[config.mk]
export PLATFORM = asap7
export DESIGN_NAME = int_ctrl
export DESIGN_NICKNAME = d
export VERILOG_FILES = /design/src/rtl/int_ctrl_pkg.sv /design/src/rtl/int_prio_enc.sv /design/src/rtl/int_ctrl.sv
export SDC_FILE = /design/constraint.sdc
export NUM_CORES = 1
export LEC_CHECK = 0
export BUFFER_PORTS_ARGS = -buffer_cell BUFx2_ASAP7_75t_R
export CAP_MARGIN = 20
export CORE_ASPECT_RATIO = 1.5
export CORE_UTILIZATION = 50
export CORNER = BC
export CTS_BUF_LIST = BUFx8_ASAP7_75t_R
export DETAILED_ROUTE_END_ITERATION = 8
export GPL_ROUTABILITY_DRIVEN = 1
export HOLD_SLACK_MARGIN = 5.0
export PLACE_DENSITY = 0.79
export RECOVER_POWER = 50
export SLEW_MARGIN = 20
export SYNTH_ARGS = -nofsm -noshare
export SYNTH_HDL_FRONTEND = slang
export SYNTH_SLANG_ARGS = --single-unit
[constraint.sdc]
# times in ps, capacitances in fF
create_clock -name clk -period 250 [get_ports clk]
set_clock_uncertainty 5 [all_clocks]
set_input_delay 50 -clock clk [delete_from_list [all_inputs] [get_ports clk]]
set_output_delay 50 -clock clk [all_outputs]
set_load 2 [all_outputs]
[src/rtl/int_ctrl_pkg.sv]
// Shared types and constants for the interrupt controller.
// Latency: none (declarations only).
// Backpressure: not applicable.
package int_ctrl_pkg;

    // Controller phases: waiting, requesting the control unit, ISR running.
    typedef enum logic [1:0] {
        IDLE    = 2'd0,
        REQ     = 2'd1,
        SERVICE = 2'd2
    } state_t;

    // Upper bound on the number of sources; sizes every source index.
    localparam int MAX_SRC = 8;
    localparam int IDX_W   = $clog2(MAX_SRC);

    // Vector of source 0 in the default memory map.
    localparam logic [9:0] VEC_BASE_DEF = 10'h3F0;

endpackage

[src/rtl/int_prio_enc.sv]
// Fixed-priority encoder: finds the lowest set bit of vec (bit 0 wins).
// Latency: purely combinational.
// Backpressure: none; the output always follows the input.
module int_prio_enc
    import int_ctrl_pkg::*;
#(
    parameter int N = 4
) (
    input  logic [N-1:0]     vec,
    output logic             vld,
    output logic [IDX_W-1:0] idx
);

    // Scan from the top down so the lowest set bit is the last one written.
    always_comb begin
        vld = 1'b0;
        idx = '0;
        for (int i = N - 1; i >= 0; i--) begin
            if (vec[i]) begin
                vld = 1'b1;
                idx = IDX_W'(i);
            end
        end
    end

endmodule

[src/rtl/int_ctrl.sv]
// Interrupt controller: rising-edge capture, mask, fixed priority, single-level ISR tracking.
// Latency: int_req rises two cycles after an irq edge (edge capture, then arbitration).
// Backpressure: int_req and int_vector hold steady until int_ack or di. Macro INTC_NESTING_EN enables preemption.
module int_ctrl
    import int_ctrl_pkg::*;
#(
    parameter int                N_SRC    = 4,
    parameter int                ADDR_W   = 10,
    parameter logic [ADDR_W-1:0] VEC_BASE = ADDR_W'(VEC_BASE_DEF)
) (
    input  logic              clk,
    input  logic              reset,
    input  logic [N_SRC-1:0]  irq,
    input  logic              mask_we,
    input  logic [N_SRC-1:0]  mask_din,
    input  logic              ei,
    input  logic              di,
    input  logic              reti,
    input  logic              int_ack,
    output logic              int_req,
    output logic [ADDR_W-1:0] int_vector,
    output logic              in_service,
    output logic [N_SRC-1:0]  pending,
    output logic              ie
);

    state_t             state;
    state_t             state_nxt;
    logic [N_SRC-1:0]   irq_q;
    logic [N_SRC-1:0]   rise;
    logic [N_SRC-1:0]   pend_q;
    logic [N_SRC-1:0]   mask_q;
    logic [N_SRC-1:0]   eligible;
    logic [N_SRC-1:0]   clr;
    logic               ie_q;
    logic               ie_nxt;
    logic [IDX_W-1:0]   id_q;
    logic [IDX_W-1:0]   id_nxt;
    logic               win_vld;
    logic [IDX_W-1:0]   win_idx;

    assign rise     = irq & ~irq_q;
    assign eligible = pend_q & mask_q;
    assign pending  = pend_q;
    assign ie       = ie_q;

    int_prio_enc #(.N(N_SRC)) u_win (
        .vec (eligible),
        .vld (win_vld),
        .idx (win_idx)
    );

`ifdef INTC_NESTING_EN
    // One bit per source currently in service; depth never exceeds N_SRC,
    // which the CPU's hardware stack has to accommodate.
    logic [N_SRC-1:0]   isr_q;
    logic [N_SRC-1:0]   isr_nxt;
    logic [N_SRC-1:0]   isr_low;
    logic               isr_vld;
    logic [IDX_W-1:0]   isr_idx;

    int_prio_enc #(.N(N_SRC)) u_isr (
        .vec (isr_q),
        .vld (isr_vld),
        .idx (isr_idx)
    );

    assign isr_low    = isr_vld ? (N_SRC'(1) << isr_idx) : '0;
    assign in_service = |isr_q;
`else
    assign in_service = (state == SERVICE);
`endif

    // Next-state, request outputs, pending-clear and ie update.
    always_comb begin
        state_nxt  = state;
        id_nxt     = id_q;
        clr        = '0;
        int_req    = 1'b0;
        int_vector = VEC_BASE;
        ie_nxt     = ie_q;
        if (ei) ie_nxt = 1'b1;
        if (di) ie_nxt = 1'b0;
`ifdef INTC_NESTING_EN
        isr_nxt = isr_q;
        if (reti && isr_vld) begin
            isr_nxt = isr_q & ~isr_low;
            // Only the return that empties the in-service set re-enables.
            if ((isr_q & ~isr_low) == '0) ie_nxt = 1'b1;
        end
`endif
        case (state)
            IDLE: begin
                if (ie_q && win_vld) begin
                    id_nxt    = win_idx;
                    state_nxt = REQ;
                end
            end
            REQ: begin
                int_req    = 1'b1;
                int_vector = VEC_BASE + ADDR_W'(id_q);
                if (int_ack) begin
                    clr       = N_SRC'(1) << id_q;
                    ie_nxt    = 1'b0;
                    state_nxt = SERVICE;
`ifdef INTC_NESTING_EN
                    isr_nxt   = isr_nxt | clr;
`endif
                end else if (di) begin
`ifdef INTC_NESTING_EN
                    state_nxt = (isr_nxt == '0) ? IDLE : SERVICE;
`else
                    state_nxt = IDLE;
`endif
                end
            end
            SERVICE: begin
`ifdef INTC_NESTING_EN
                if (reti && isr_vld) begin
                    if (isr_nxt == '0) state_nxt = IDLE;
                end else if (ie_q && win_vld && (win_idx < isr_idx)) begin
                    id_nxt    = win_idx;
                    state_nxt = REQ;
                end
`else
                if (reti) begin
                    ie_nxt    = 1'b1;
                    state_nxt = IDLE;
                end
`endif
            end
            default: state_nxt = IDLE;
        endcase
    end

    // State, capture and configuration registers.
    always_ff @(posedge clk or posedge reset) begin
        if (reset) begin
            state  <= IDLE;
            irq_q  <= '0;
            pend_q <= '0;
            mask_q <= '0;
            ie_q   <= 1'b0;
            id_q   <= '0;
        end else begin
            state  <= state_nxt;
            irq_q  <= irq;
            // A rise on the ack cycle survives the clear of the same bit.
            pend_q <= (pend_q & ~clr) | rise;
            if (mask_we) mask_q <= mask_din;
            ie_q   <= ie_nxt;
            id_q   <= id_nxt;
        end
    end

`ifdef INTC_NESTING_EN
    // In-service set for nested interrupts.
    always_ff @(posedge clk or posedge reset) begin
        if (reset) isr_q <= '0;
        else       isr_q <= isr_nxt;
    end
`endif

endmodule

# Word-level counts from Yosys, hierarchy flattened
# Cells that the tools add are included.
# classes
n_shift,1
addsub,1
n_reduce_logical,4
mux,22
n_eq_ne,5
n_bitwise,6
# ops
op,n
two-way mux 2 bit,8
bitwise AND 4 bit,3
two-way mux 10 bit,1
two-way mux 1 bit,9
two-way mux 4 bit,2
NOT 4 bit,2
"adder 5 x 4 -> 6 bit, first input constant",1
one-hot mux 2 bit (3 select lines),1
"inequality test 2 bit, second input constant",2
bitwise OR 4 bit,1
"<< shifter 1 x 3 -> 4 bit, first input constant",1
"inequality test 3 bit, second input constant",1
AND reduction 3 bit,1
"equality test 2 x 1 -> 1 bit, second input constant",1
"equality test 2 bit, second input constant",1
zero test 2 bit,1
one-hot mux 1 bit (2 select lines),1
AND reduction 2 bit,1
logical AND 1 bit,1
# word_totals
output_inout_bits,17
ff_bits,18
in_bits,15

# Logic depth before layout (Yosys ltp)
# Gate-level depths: netlist (run 1).
# logic_depth
ltp_word,8
depth_mapped,4
ltp_nobuf,3

# By module
# A second synthesis (run 1) with hierarchy kept.
# unflattened
cells_unflattened,94
hier_area_um2,13.472
# by_module_without_submodules
module,area_per_inst_um2,cells_per_inst,instances
int_ctrl,12.801,86,1
int_prio_enc,0.671,8,1

# Least setup slack after synthesis (run 1)
# OpenSTA, ideal clock, no wires.
# synth_path
path_kind,reg-to-output
from,register state[0]
to,output int_vector[1]
t_arrival_ps,97.9
slack_ps,97.1
path_stages_with_launch,3
path_buffers,0
path_cell_list,DFFASRHQNx1 -> INVx2 -> AND3x1
# synth_between
elab_chain_cells,2
# synth_rtl
element,line,text
from (decl),int_ctrl.sv:27,state_t state;
from (signal assigned),int_ctrl.sv:146,state <= state_nxt;
equality test 2 x 1 -> 1 bit,int_ctrl.sv:92,case (state)
two-way mux 10 bit,int_ctrl.sv:92,
to (decl),int_ctrl.sv:21,"output logic [ADDR_W-1:0] int_vector,"
# Every way passes these cells.

# Worst setup path in the final report (run 1)
# Ends and elaborated chain as after synthesis.

==> results by group, run 1 <==
Status
  – Status: finished, final reports clean

Critical path
  – Worst path depth: 3
  – Max incr delay on CP: 59 ps
  – Top delay family on crit path: flip-flops
  – Crit path launch type: flop
  – CP required: 195 ps
  – FF-to-FF setup slack: 109 ps
  – Worst Path Buf+Inv: 2
  – Cell count of the worst reg-to-reg path: 3
  – Crit Path Class: reg2out
  – Worst r2r src: state[1]
  – Crit path cell chain: INVx2 -> AND3x1 -> BUFx2
  – Crit path to: int_vector[1]
  – Crit path from: state[0]
  – Worst setup EP type: output pin
  – Reg2reg end: pending[2]
  – CP max FO: 8
  – WP data arrival: 151 ps
  – Worst path slowest cell: DFFASRHQNx1

Pwr
  – LEAKAGE: 7.18 nW
  – PD cells: 24900 nW/um2
  – Peak VDD IR: 0.00943 V

Global routing
  – First-pass GRT wire length: 389 um
  – Gr busiest metal: M3
  – Total global routing overflow: 0
  – Grt M2 use: 0.114
  – M3 Usage GRT: 0.126
  – Vias in the first global route: 929
  – GRT M4 Usage: 0.0295
  – Largest net degree at the start of global routing: 18
  – Total track usage: 0.0642

Synthesis
  – Synthesized area per cell: 0.145 um2
  – Synth Register Bits: 17
  – Synth unique cells: 27
  – Synth Cell Area: 12.5 um2
  – Cells after Synth: 86
  – Area leader, netlist: DFFASRHQNx1
  – Top cells by area, synth: DFFASRHQNx1 (52%), INVx1 (4.9%), BUFx2 (4.7%)
  – YS warnings: 1
  – Seq/Total Area, Yosys: 0.518
  – Yosys top cell area share: 0.518

STA
  – Worst slew margin: 0.686
  – Final min period: 206 ps
  – Slew Limit Fails: 0
  – Total negative slack: 0 ps
  – Final Cycle Share: 0.825
  – RSZ-0062 raised after global routing: no
  – Worst Tran Pin Value: 100 ps
  – Fmax: 4.85 GHz
  – Count of final setup violators: 0
  – Fin. Hold Viols: 0
  – Fin worst setup slack: 43.8 ps

Floorplan
  – Core Rows: 22
  – Core Region: 23.7 um2
  – Initial Util: 0.525
  – Full die area: 49.3 um2
  – Die Wd: 6.07 um
  – IO Pins: 32
  – Die height: 8.11 um

Final layout
  – Footprint of the multi-input gates: 4.30 um2
  – N_diodes: 0
  – Reg area: 6.44 um2
  – Share of layout cells above drive strength 1: 0.331
  – Area Growth Syn to Fin: 30.6%
  – Fillcell total: 137
  – # nets final: 143
  – Most frequent cells in the layout: TIEHIx1 (23), BUFx2 (23), DFFASRHQNx1 (17)

Routing
  – WL final: 235 um
  – DR pass1 iterations: 3
  – Antenna Nets Post-Route: 0
  – Avg WL per Cell: 1.37 um
  – Via count: 887
  – DRC Markers: 0
  – Starting DRC count in detailed routing: 31
  – Vias/cell: 5.19

Placed design
  – Gpl congestion: 0.488
  – Port bufs: 23
  – Post-DP HPWL: 186 um
  – Pre-CTS setup slack: 80.9 ps

Clock network
  – Max H-tree Level: 1
  – Hold-fix buffers at CTS: 0
  – Clock slew at reported path FFs: 11 ps
  – Root Buffer: BUFx8
  – Total clock buffers created by CTS: 3
  – Max clock buf depth: 2
  – Skew-Pair Late Insertion Delay: 33 ps
  – CTS tree: built
  – # resized after CTS: 0
  – Post-CTS Setup Repair Bufs: 0
  – CTS sink count: 17

Flow run
  – Max cap viols: 0

Min path
  – Min-Delay Path Class: in2reg
-- cell families (layout without fill, tap and decap cells) --
logic type,count (synthesis),in the layout,synth area share
compound gates,19,19,0.187
buf+inv,27,45,0.130
flops,17,17,0.518
other cells,2,25,0.00703
simple gates,21,21,0.158
-- synth_stat cells --
cell type	instances
DFFASRHQNx1	17
INVx1	14
BUFx2	8
NAND2x1	6
OA21x2	5
AND3x1	4
OR4x1	4
AO22x2	3
INVx2	3
AO21x1	2
AO32x1	2
OA22x2	2
OR5x1	2
AND2x2	1
AND4x1	1
AO221x1	1
AO22x1	1
AOI22x1	1
BUFx6f	1
INVx5	1
NOR2x1	1
OAI21x1	1
OAI22x1	1
OR2x2	1
OR3x1	1
TIEHIx1	1
TIELOx1	1
-- sequential cells by signal (all words and copies together), names as in the netlist --
| register | flops |
|---|---|
| ie | 1 |
| mask_q | 4 |
| id_q | 2 |
| state | 2 |
| pending | 4 |
| irq_q | 4 |
-- report_power, final --
group | leakage, nW | internal, mW | switching (mW) | total [mW]
Combinational | 4.66 | 0.0729 | 0.0761 | 0.149
Clock | 0.473 | 0.0553 | 0.0338 | 0.0891
Sequential | 2.05 | 0.129 | 0.0377 | 0.167
Total | 7.18 | 0.257 | 0.148 | 0.405
-- layout make-up --
cell class,count,share of cell area
Tie cell,25,0.0673
Tap cell,44,0.0789
Sequential cell,17,0.396
Timing Repair Buffer,23,0.103
Inverter,18,0.0547
Clock inverter,1,0.00269
Clock buffer,3,0.0323
Multi-Input combinational cell,40,0.265
-- how the worst min path moves through the flow --
stage | depth (start not counted) | slack (ps) | from | endpoint
global route | 1 | 10 | irq[0] | irq_q[0]
floorplan | 0 | 35 | irq[0] | irq_q[0]
global placement | 1 | 37 | irq_q[0] | pending[0]
CTS | 1 | 11 | irq[0] | irq_q[0]
detailed placement | 1 | 37 | irq_q[1] | pending[1]
finish | 1 | 11 | irq[0] | irq_q[0]
-- worst register-to-register path, stage by stage, from the launching register on --
cell and delay [ps]:
DFFASRHQNx1 69, INVx5 13, OR5x1 30, AO22x2 20
-- through the flow --
| stage | cells | utilization | instance area, um2 | total power [mW] | hold slack, ps |
|---|---|---|---|---|---|
| 6_report | 171 | 0.685 | 16.3 | 0.405 | 10.8 |
| 5_1_grt | 171 | 0.685 | 16.3 | 0.418 | 10.3 |
| 4_1_cts | 171 | 0.685 | 16.3 | 0.406 | 11.0 |
| 3_5_place_dp | 167 | 0.661 | 15.7 | 0.317 | 37.0 |
| 3_3_place_gp | 167 | 0.661 | 15.7 | 0.314 | 36.8 |
| 2_1_floorplan | 109 | - | 13.5 | 0.284 | 35.0 |
-- per-layer routing --
metal,share of wire,wire (um),up-vias
M7,0,0,-
M6,0,0,0
M5,0.10,24,0
M4,0.089,21,23
M3,0.50,118,60
M2,0.30,71,465
M1,-,-,339
No activity file was read; power rests on OpenSTA's default activity.
==> run 2: changes to the inputs <==
clock period = 191 ps   (was 250 ps; I/O delays follow)
==> run 2 against run 1 <==
  * Routed wire length increased by 3.0%
  * Power increased by 36%
  * Largest power group is now combinational cells
  * Combinational power increased by 50%
  * Hold slack improved by 0.071 ps
  * Via count increased by 5.3%
  * Cell count increased by 4.1%
  * Highest routed layer unchanged
==> results by group, run 2 (same netlist as run 1, synthesis figures left out) <==
STA
  – WHS: 10.9 ps (+0.0709 ps)
  – Final min period: 184 ps
  – RSZ-0062 raised after global routing: no
  – Total negative slack: 0 ps (unchanged)
  – Slew Limit Fails: 0 (unchanged)
  – Worst Tran Pin Value: 104 ps (+3.14 ps)
  – Fmax: 5.45 GHz
  – Fin. Hold Viols: 0 (unchanged)
  – Count of final setup violators: 0 (unchanged)
  – Worst slew margin: 0.677 (-0.00982)
  – Final Cycle Share: 0.961
  – Fin worst setup slack: 7.39 ps (-36.4 ps)

Final layout
  – # nets final: 150 (+4.9%)
  – Most frequent cells in the layout: BUFx2 (27), TIEHIx1 (23), DFFASRHQNx1 (17)
  – Post-route cell area: 16.8 um2 (+3.4%)
  – Area Growth Syn to Fin: 35.0%
  – Non-Filler Instances: 178 (+4.1%)
  – Util after Layout: 0.708 (+0.0233)
  – N_diodes: 0 (unchanged)
  – Share of layout cells above drive strength 1: 0.366 (+0.0350)
  – Most common cell after layout, fill and taps aside: BUFx2

Clock network
  – Root Buffer: BUFx8
  – Clock slew at reported path FFs: 11 ps (about the same)
  – CTS sink count: 17 (unchanged)
  – Total clock buffers created by CTS: 3 (unchanged)
  – Skew-Pair Late Insertion Delay: 33 ps (about the same)
  – Max H-tree Level: 1 (unchanged)
  – CTS tree: built
  – Max clock buf depth: 2 (unchanged)

Critical path
  – WP data arrival: 140 ps (-11 ps)
  – Crit path from: state[1]
  – Top delay family on crit path: flip-flops
  – Worst setup EP type: output pin
  – Max incr delay on CP: 60 ps (about the same)
  – Crit path cell chain: INVx5 -> AND2x2 -> BUFx2
  – Worst path slowest cell: DFFASRHQNx1
  – Crit Path Class: reg2out
  – Worst Path Buf+Inv: 2 (unchanged)
  – CP required: 148 ps (-47 ps)
  – Crit path launch type: flop
  – Worst r2r src: state[1]
  – CP max FO: 7 (-1)

Pwr
  – LEAKAGE: 7.66 nW (+6.6%)
  – Total power: 550 uW (+36%)
  – Peak VDD IR: 0.0133 V (+41%)
  – PD cells: 32700 nW/um2 (+31%)

Routing
  – Avg WL per Cell: 1.36 um (-1.1%)
  – Antenna Nets Post-Route: 0 (unchanged)
  – Via count: 934 (+5.3%)
  – Starting DRC count in detailed routing: 35 (+13%)
  – Vias/cell: 5.25 (+1.2%)
  – DRC Markers: 0 (unchanged)
  – DR pass1 iterations: 4 (+1)
  – WL final: 242 um (+3.0%)

Global routing
  – Largest net degree at the start of global routing: 18 (unchanged)
  – First-pass GRT wire length: 393 um (+1.0%)
  – Total global routing overflow: 0 (unchanged)
  – Vias in the first global route: 928 (-0.11%)
  – Total track usage: 0.0642 (about the same)

Floorplan
  – Die Wd: 6.07 um (unchanged)
  – Core Region: 23.7 um2 (unchanged)
  – Die height: 8.11 um (unchanged)
  – Initial Util: 0.525 (unchanged)
  – IO Pins: 32 (unchanged)
  – Core Rows: 22 (unchanged)
  – Full die area: 49.3 um2 (unchanged)

Placed design
  – Post-DP Area: 15.7 um2 (unchanged)
  – Gpl congestion: 0.514 (+5.4%)
  – Post-DP HPWL: 191 um (+2.2%)
  – Pre-CTS setup slack: 33.7 ps (-47.2 ps)
  – DP Cell Count: 167 (unchanged)
  – Port bufs: 23 (unchanged)

Min path
  – Origin of the worst min-delay path: irq[0]
  – Min-Delay Path Class: in2reg

Status
  – Status: finished, final reports clean

Flow run
  – Max cap viols: 0 (unchanged)
run 2: final cells by class:
cell class / count / area, um2
clock inverters: 1 / 0.0437
multi-input cells: 40 / 4.30
tie cells: 25 / 1.09
fillers: 135 / 6.93
clock buffers: 3 / 0.525
well taps: 44 / 1.28
flip-flops and latches: 17 / 6.44
repair buffers: 30 / 2.23
inverters: 18 / 0.889
run 2: routing by layer:
metal / global-route usage / up-vias / routed length [um]
M1: - / 353 / -
M5: 0.0378 / 0 / 20
M2: 0.116 / 491 / 71
M4: 0.0295 / 22 / 24
M6: 0 / 0 / 0
M3: 0.131 / 68 / 125
M7: 0 / - / 0
run 2: worst register-to-register path: stages (launching register included):
cell         delay, ps
DFFASRHQNx1         60
BUFx3               23
AND3x1              23
AO32x1              19
run 2: power breakdown:
group | internal, mW | switching (mW) | total [mW]
Sequential | 0.169 | 0.0404 | 0.209
Combinational | 0.110 | 0.114 | 0.224
Clock | 0.0723 | 0.0436 | 0.116
Total | 0.351 | 0.198 | 0.550
run 2: final timing paths:
check,to,cells past startpoint,slack [ps]
max in group asynchronous,state[0],2,141
hold / removal,irq_q[0],2,11
setup reg to reg,state[0],3,47
hold reg to reg,pending[1],1,37
setup / recovery,in_service,3,7
min in group asynchronous,id_q[1],2,23
run 2: what timing repair did:
action / CTS / global route
endpoints found under the setup margin: 3 / 0
hold buffers: 4 / 0
setup buffers: 3 / 0
hold endpoints to repair: 4 / 0
gates resized for setup: 0 / 0
==> run 3: changes to the inputs <==
BUFFER_PORTS_ARGS = default   (was -buffer_cell BUFx2_ASAP7_75t_R)
DONT_BUFFER_PORTS = 1   (was default)
PLACE_DENSITY = 0.68   (was 0.79)
==> run 3 against run 2 <==
  * Global-route usage down 0.50 points
  * Clock-buffer cell count unchanged
  * Cell area down 7.5%
  * Clock power about the same
  * Die area unchanged
  * Core utilization down 5.3 points
  * Cell count down 9.6%
  * Critical path depth down 1
  * Hold slack worse by 3.2 ps
  * Flip-flop and latch count unchanged
  * Sequential power up 4%
  * Via count down 9.1%
==> results by group, run 3 (same netlist as run 1, synthesis figures left out) <==
Global routing
  – First-pass GRT wire length: 359 um (-8.7%)
  – Total global routing overflow: 0 (unchanged)
  – Total track usage: 0.0592 (-0.00497)
  – GRT M4 Usage: 0.0268 (-0.00268)
  – M3 Usage GRT: 0.115 (-0.0163)
  – Grt M2 use: 0.101 (-0.0150)
  – Largest net degree at the start of global routing: 18 (unchanged)
  – Gr busiest metal: M3
  – Vias in the first global route: 841 (-9.4%)

Routing
  – Antenna Nets Post-Route: 0 (unchanged)
  – M3 routed WL: 109 um (-13%)
  – WL final: 222 um (-8.3%)
  – DR pass1 iterations: 2 (-2)
  – Via count: 849 (-9.1%)
  – Starting DRC count in detailed routing: 27 (-23%)
  – M2 WL: 68 um (-4.2%)
  – Vias/cell: 5.27 (+0.50%)
  – Avg WL per Cell: 1.38 um (+1.4%)
  – M4 wire length: 22 um (-8.3%)
  – DRC Markers: 0 (unchanged)

STA
  – Worst Tran Pin Value: 101 ps (-2.84 ps)
  – Slew Limit Fails: 0 (unchanged)
  – Fin. Hold Viols: 0 (unchanged)
  – WHS: 7.71 ps (-3.18 ps)
  – Total negative slack: 0 ps (unchanged)
  – RSZ-0062 raised after global routing: no
  – Final Cycle Share: 0.958 (-0.00287)
  – Fin worst setup slack: 7.94 ps (+0.548 ps)
  – Final min period: 183 ps (-0.548 ps)
  – Worst slew margin: 0.685 (+0.00888)
  – Count of final setup violators: 0 (unchanged)
  – Fmax: 5.46 GHz (+0.30%)

Placed design
  – Gpl congestion: 0.494 (-3.9%)
  – Port bufs: 0 (-100%)
  – Post-DP HPWL: 178 um (-6.8%)
  – Post-DP Area: 14.0 um2 (-11%)
  – Pre-CTS setup slack: 44.4 ps (+10.8 ps)

Final layout
  – # nets final: 133 (-11%)
  – Share of layout cells above drive strength 1: 0.282 (-0.0836)
  – Most frequent cells in the layout: TIEHIx1 (23), DFFASRHQNx1 (17), INVx1 (14)
  – Most common cell after layout, fill and taps aside: TIEHIx1
  – N_diodes: 0 (unchanged)
  – Post-route cell area: 15.5 um2 (-7.5%)
  – Area Growth Syn to Fin: 24.8%

Min path
  – Min-Delay Path Class: in2reg
  – Hold Path Sink: state[1]
  – Origin of the worst min-delay path: reti
  – Worst Hold Path Cells: 2 (unchanged)

Floorplan
  – Initial Util: 0.525 (unchanged)
  – Full die area: 49.3 um2 (unchanged)
  – Core Rows: 22 (unchanged)
  – Core Region: 23.7 um2 (unchanged)
  – Die Wd: 6.07 um (unchanged)
  – IO Pins: 32 (unchanged)
  – Die height: 8.11 um (unchanged)

Critical path
  – CP max FO: 8 (+1)
  – Max incr delay on CP: 58 ps (-2 ps)
  – Worst setup EP type: output pin
  – CP required: 148 ps (about the same)
  – Reg2reg end: pending[2]
  – Cell count of the worst reg-to-reg path: 3 (unchanged)
  – FF-to-FF setup slack: 51 ps (+4 ps)
  – Worst Path Buf+Inv: 1 (-1)
  – Worst r2r src: state[1]
  – Crit Path Class: reg2out
  – Top delay family on crit path: flip-flops
  – Crit path cell chain: INVx2 -> AND3x1
  – WP data arrival: 140 ps (about the same)
  – Crit path launch type: flop
  – Worst path slowest cell: DFFASRHQNx1

Pwr
  – LEAKAGE: 6.54 nW (-15%)
  – Combinational power share: 0.330 (-0.078)
  – PD cells: 32200 nW/um2 (-1.5%)
  – Psw: 185 uW (-6.8%)
  – Int Pwr: 316 uW (-10%)
  – Sw Share: 0.369 (+0.00826)
  – Peak VDD IR: 0.0136 V (+2.2%)
  – Sequential power share: 0.436 (+0.055)
  – Clock power share: 0.234 (+0.023)

Clock network
  – Clock slew at reported path FFs: 11 ps (about the same)
  – Total clock buffers created by CTS: 3 (unchanged)
  – # resized after CTS: 0 (unchanged)
  – Max clock buf depth: 2 (unchanged)
  – CTS sink count: 17 (unchanged)
  – Root Buffer: BUFx8
  – Skew-Pair Late Insertion Delay: 34 ps (about the same)
  – CTS tree: built
  – Max H-tree Level: 1 (unchanged)

Status
  – Status: finished, final reports clean

Flow run
  – Max cap viols: 0 (unchanged)
==> run 3: repair_timing <==
action                                  CTS  global route
endpoints found under the hold margin    13             0
endpoints found under the setup margin    0             0
setup buffers                             0             0
hold buffers                             13             0
==> run 3: worst max-delay path by stage <==
| stage | start | to | slack [ps] | depth (start not counted) |
|---|---|---|---|---|
| after floorplan | state[0] | int_vector[1] | 50 | 2 |
| after global placement | state[0] | int_vector[1] | 46 | 2 |
| after detailed placement | state[0] | int_vector[1] | 44 | 2 |
| after CTS | state[0] | int_vector[1] | 8 | 2 |
| after global routing | state[0] | int_vector[1] | 4 | 2 |
| final | state[0] | int_vector[1] | 8 | 2 |
==> run 3: cell type report <==
class                   count  area (um2)
flip-flops and latches     17        6.44
clock buffers               3       0.525
repair buffers             13       0.948
well taps                  44        1.28
clock inverters             1      0.0583
inverters                  18       0.889
tie cells                  25        1.09
fillers                   145        8.19
multi-input cells          40        4.30
==> run 3: power by group through the flow <==
stage                     clock, mW  sequential (mW)  combinational, mW
after floorplan                   0            0.206              0.166
after global placement            0            0.220              0.159
after detailed placement          0            0.221              0.159
after CTS                     0.119            0.219              0.166
after global routing          0.122            0.222              0.174
final                         0.117            0.218              0.165
==> run 3: worst reg2reg max path, delay by kind of cell, from the launching register on <==
kind	cells	stage delay (ps)
AO/OA/AOI/OAI	1	21
flip-flops	1	68
AND/OR/NAND/NOR	1	30
buffers and inverters	1	13
==> run 3: per-layer routing <==
metal	vias to the layer above	share of wire
M1	319	-
M2	444	0.31
M3	60	0.49
M4	26	0.099
M5	0	0.099
M6	0	0
M7	-	0
==> run 3: stage by stage <==
stage                     cells  power, mW  utilization
after floorplan             109      0.372            -
after detailed placement    144      0.380        0.590
after global placement      144      0.379        0.590
after global routing        161      0.518        0.655
final                       161      0.501        0.655
after CTS                   161      0.504        0.655
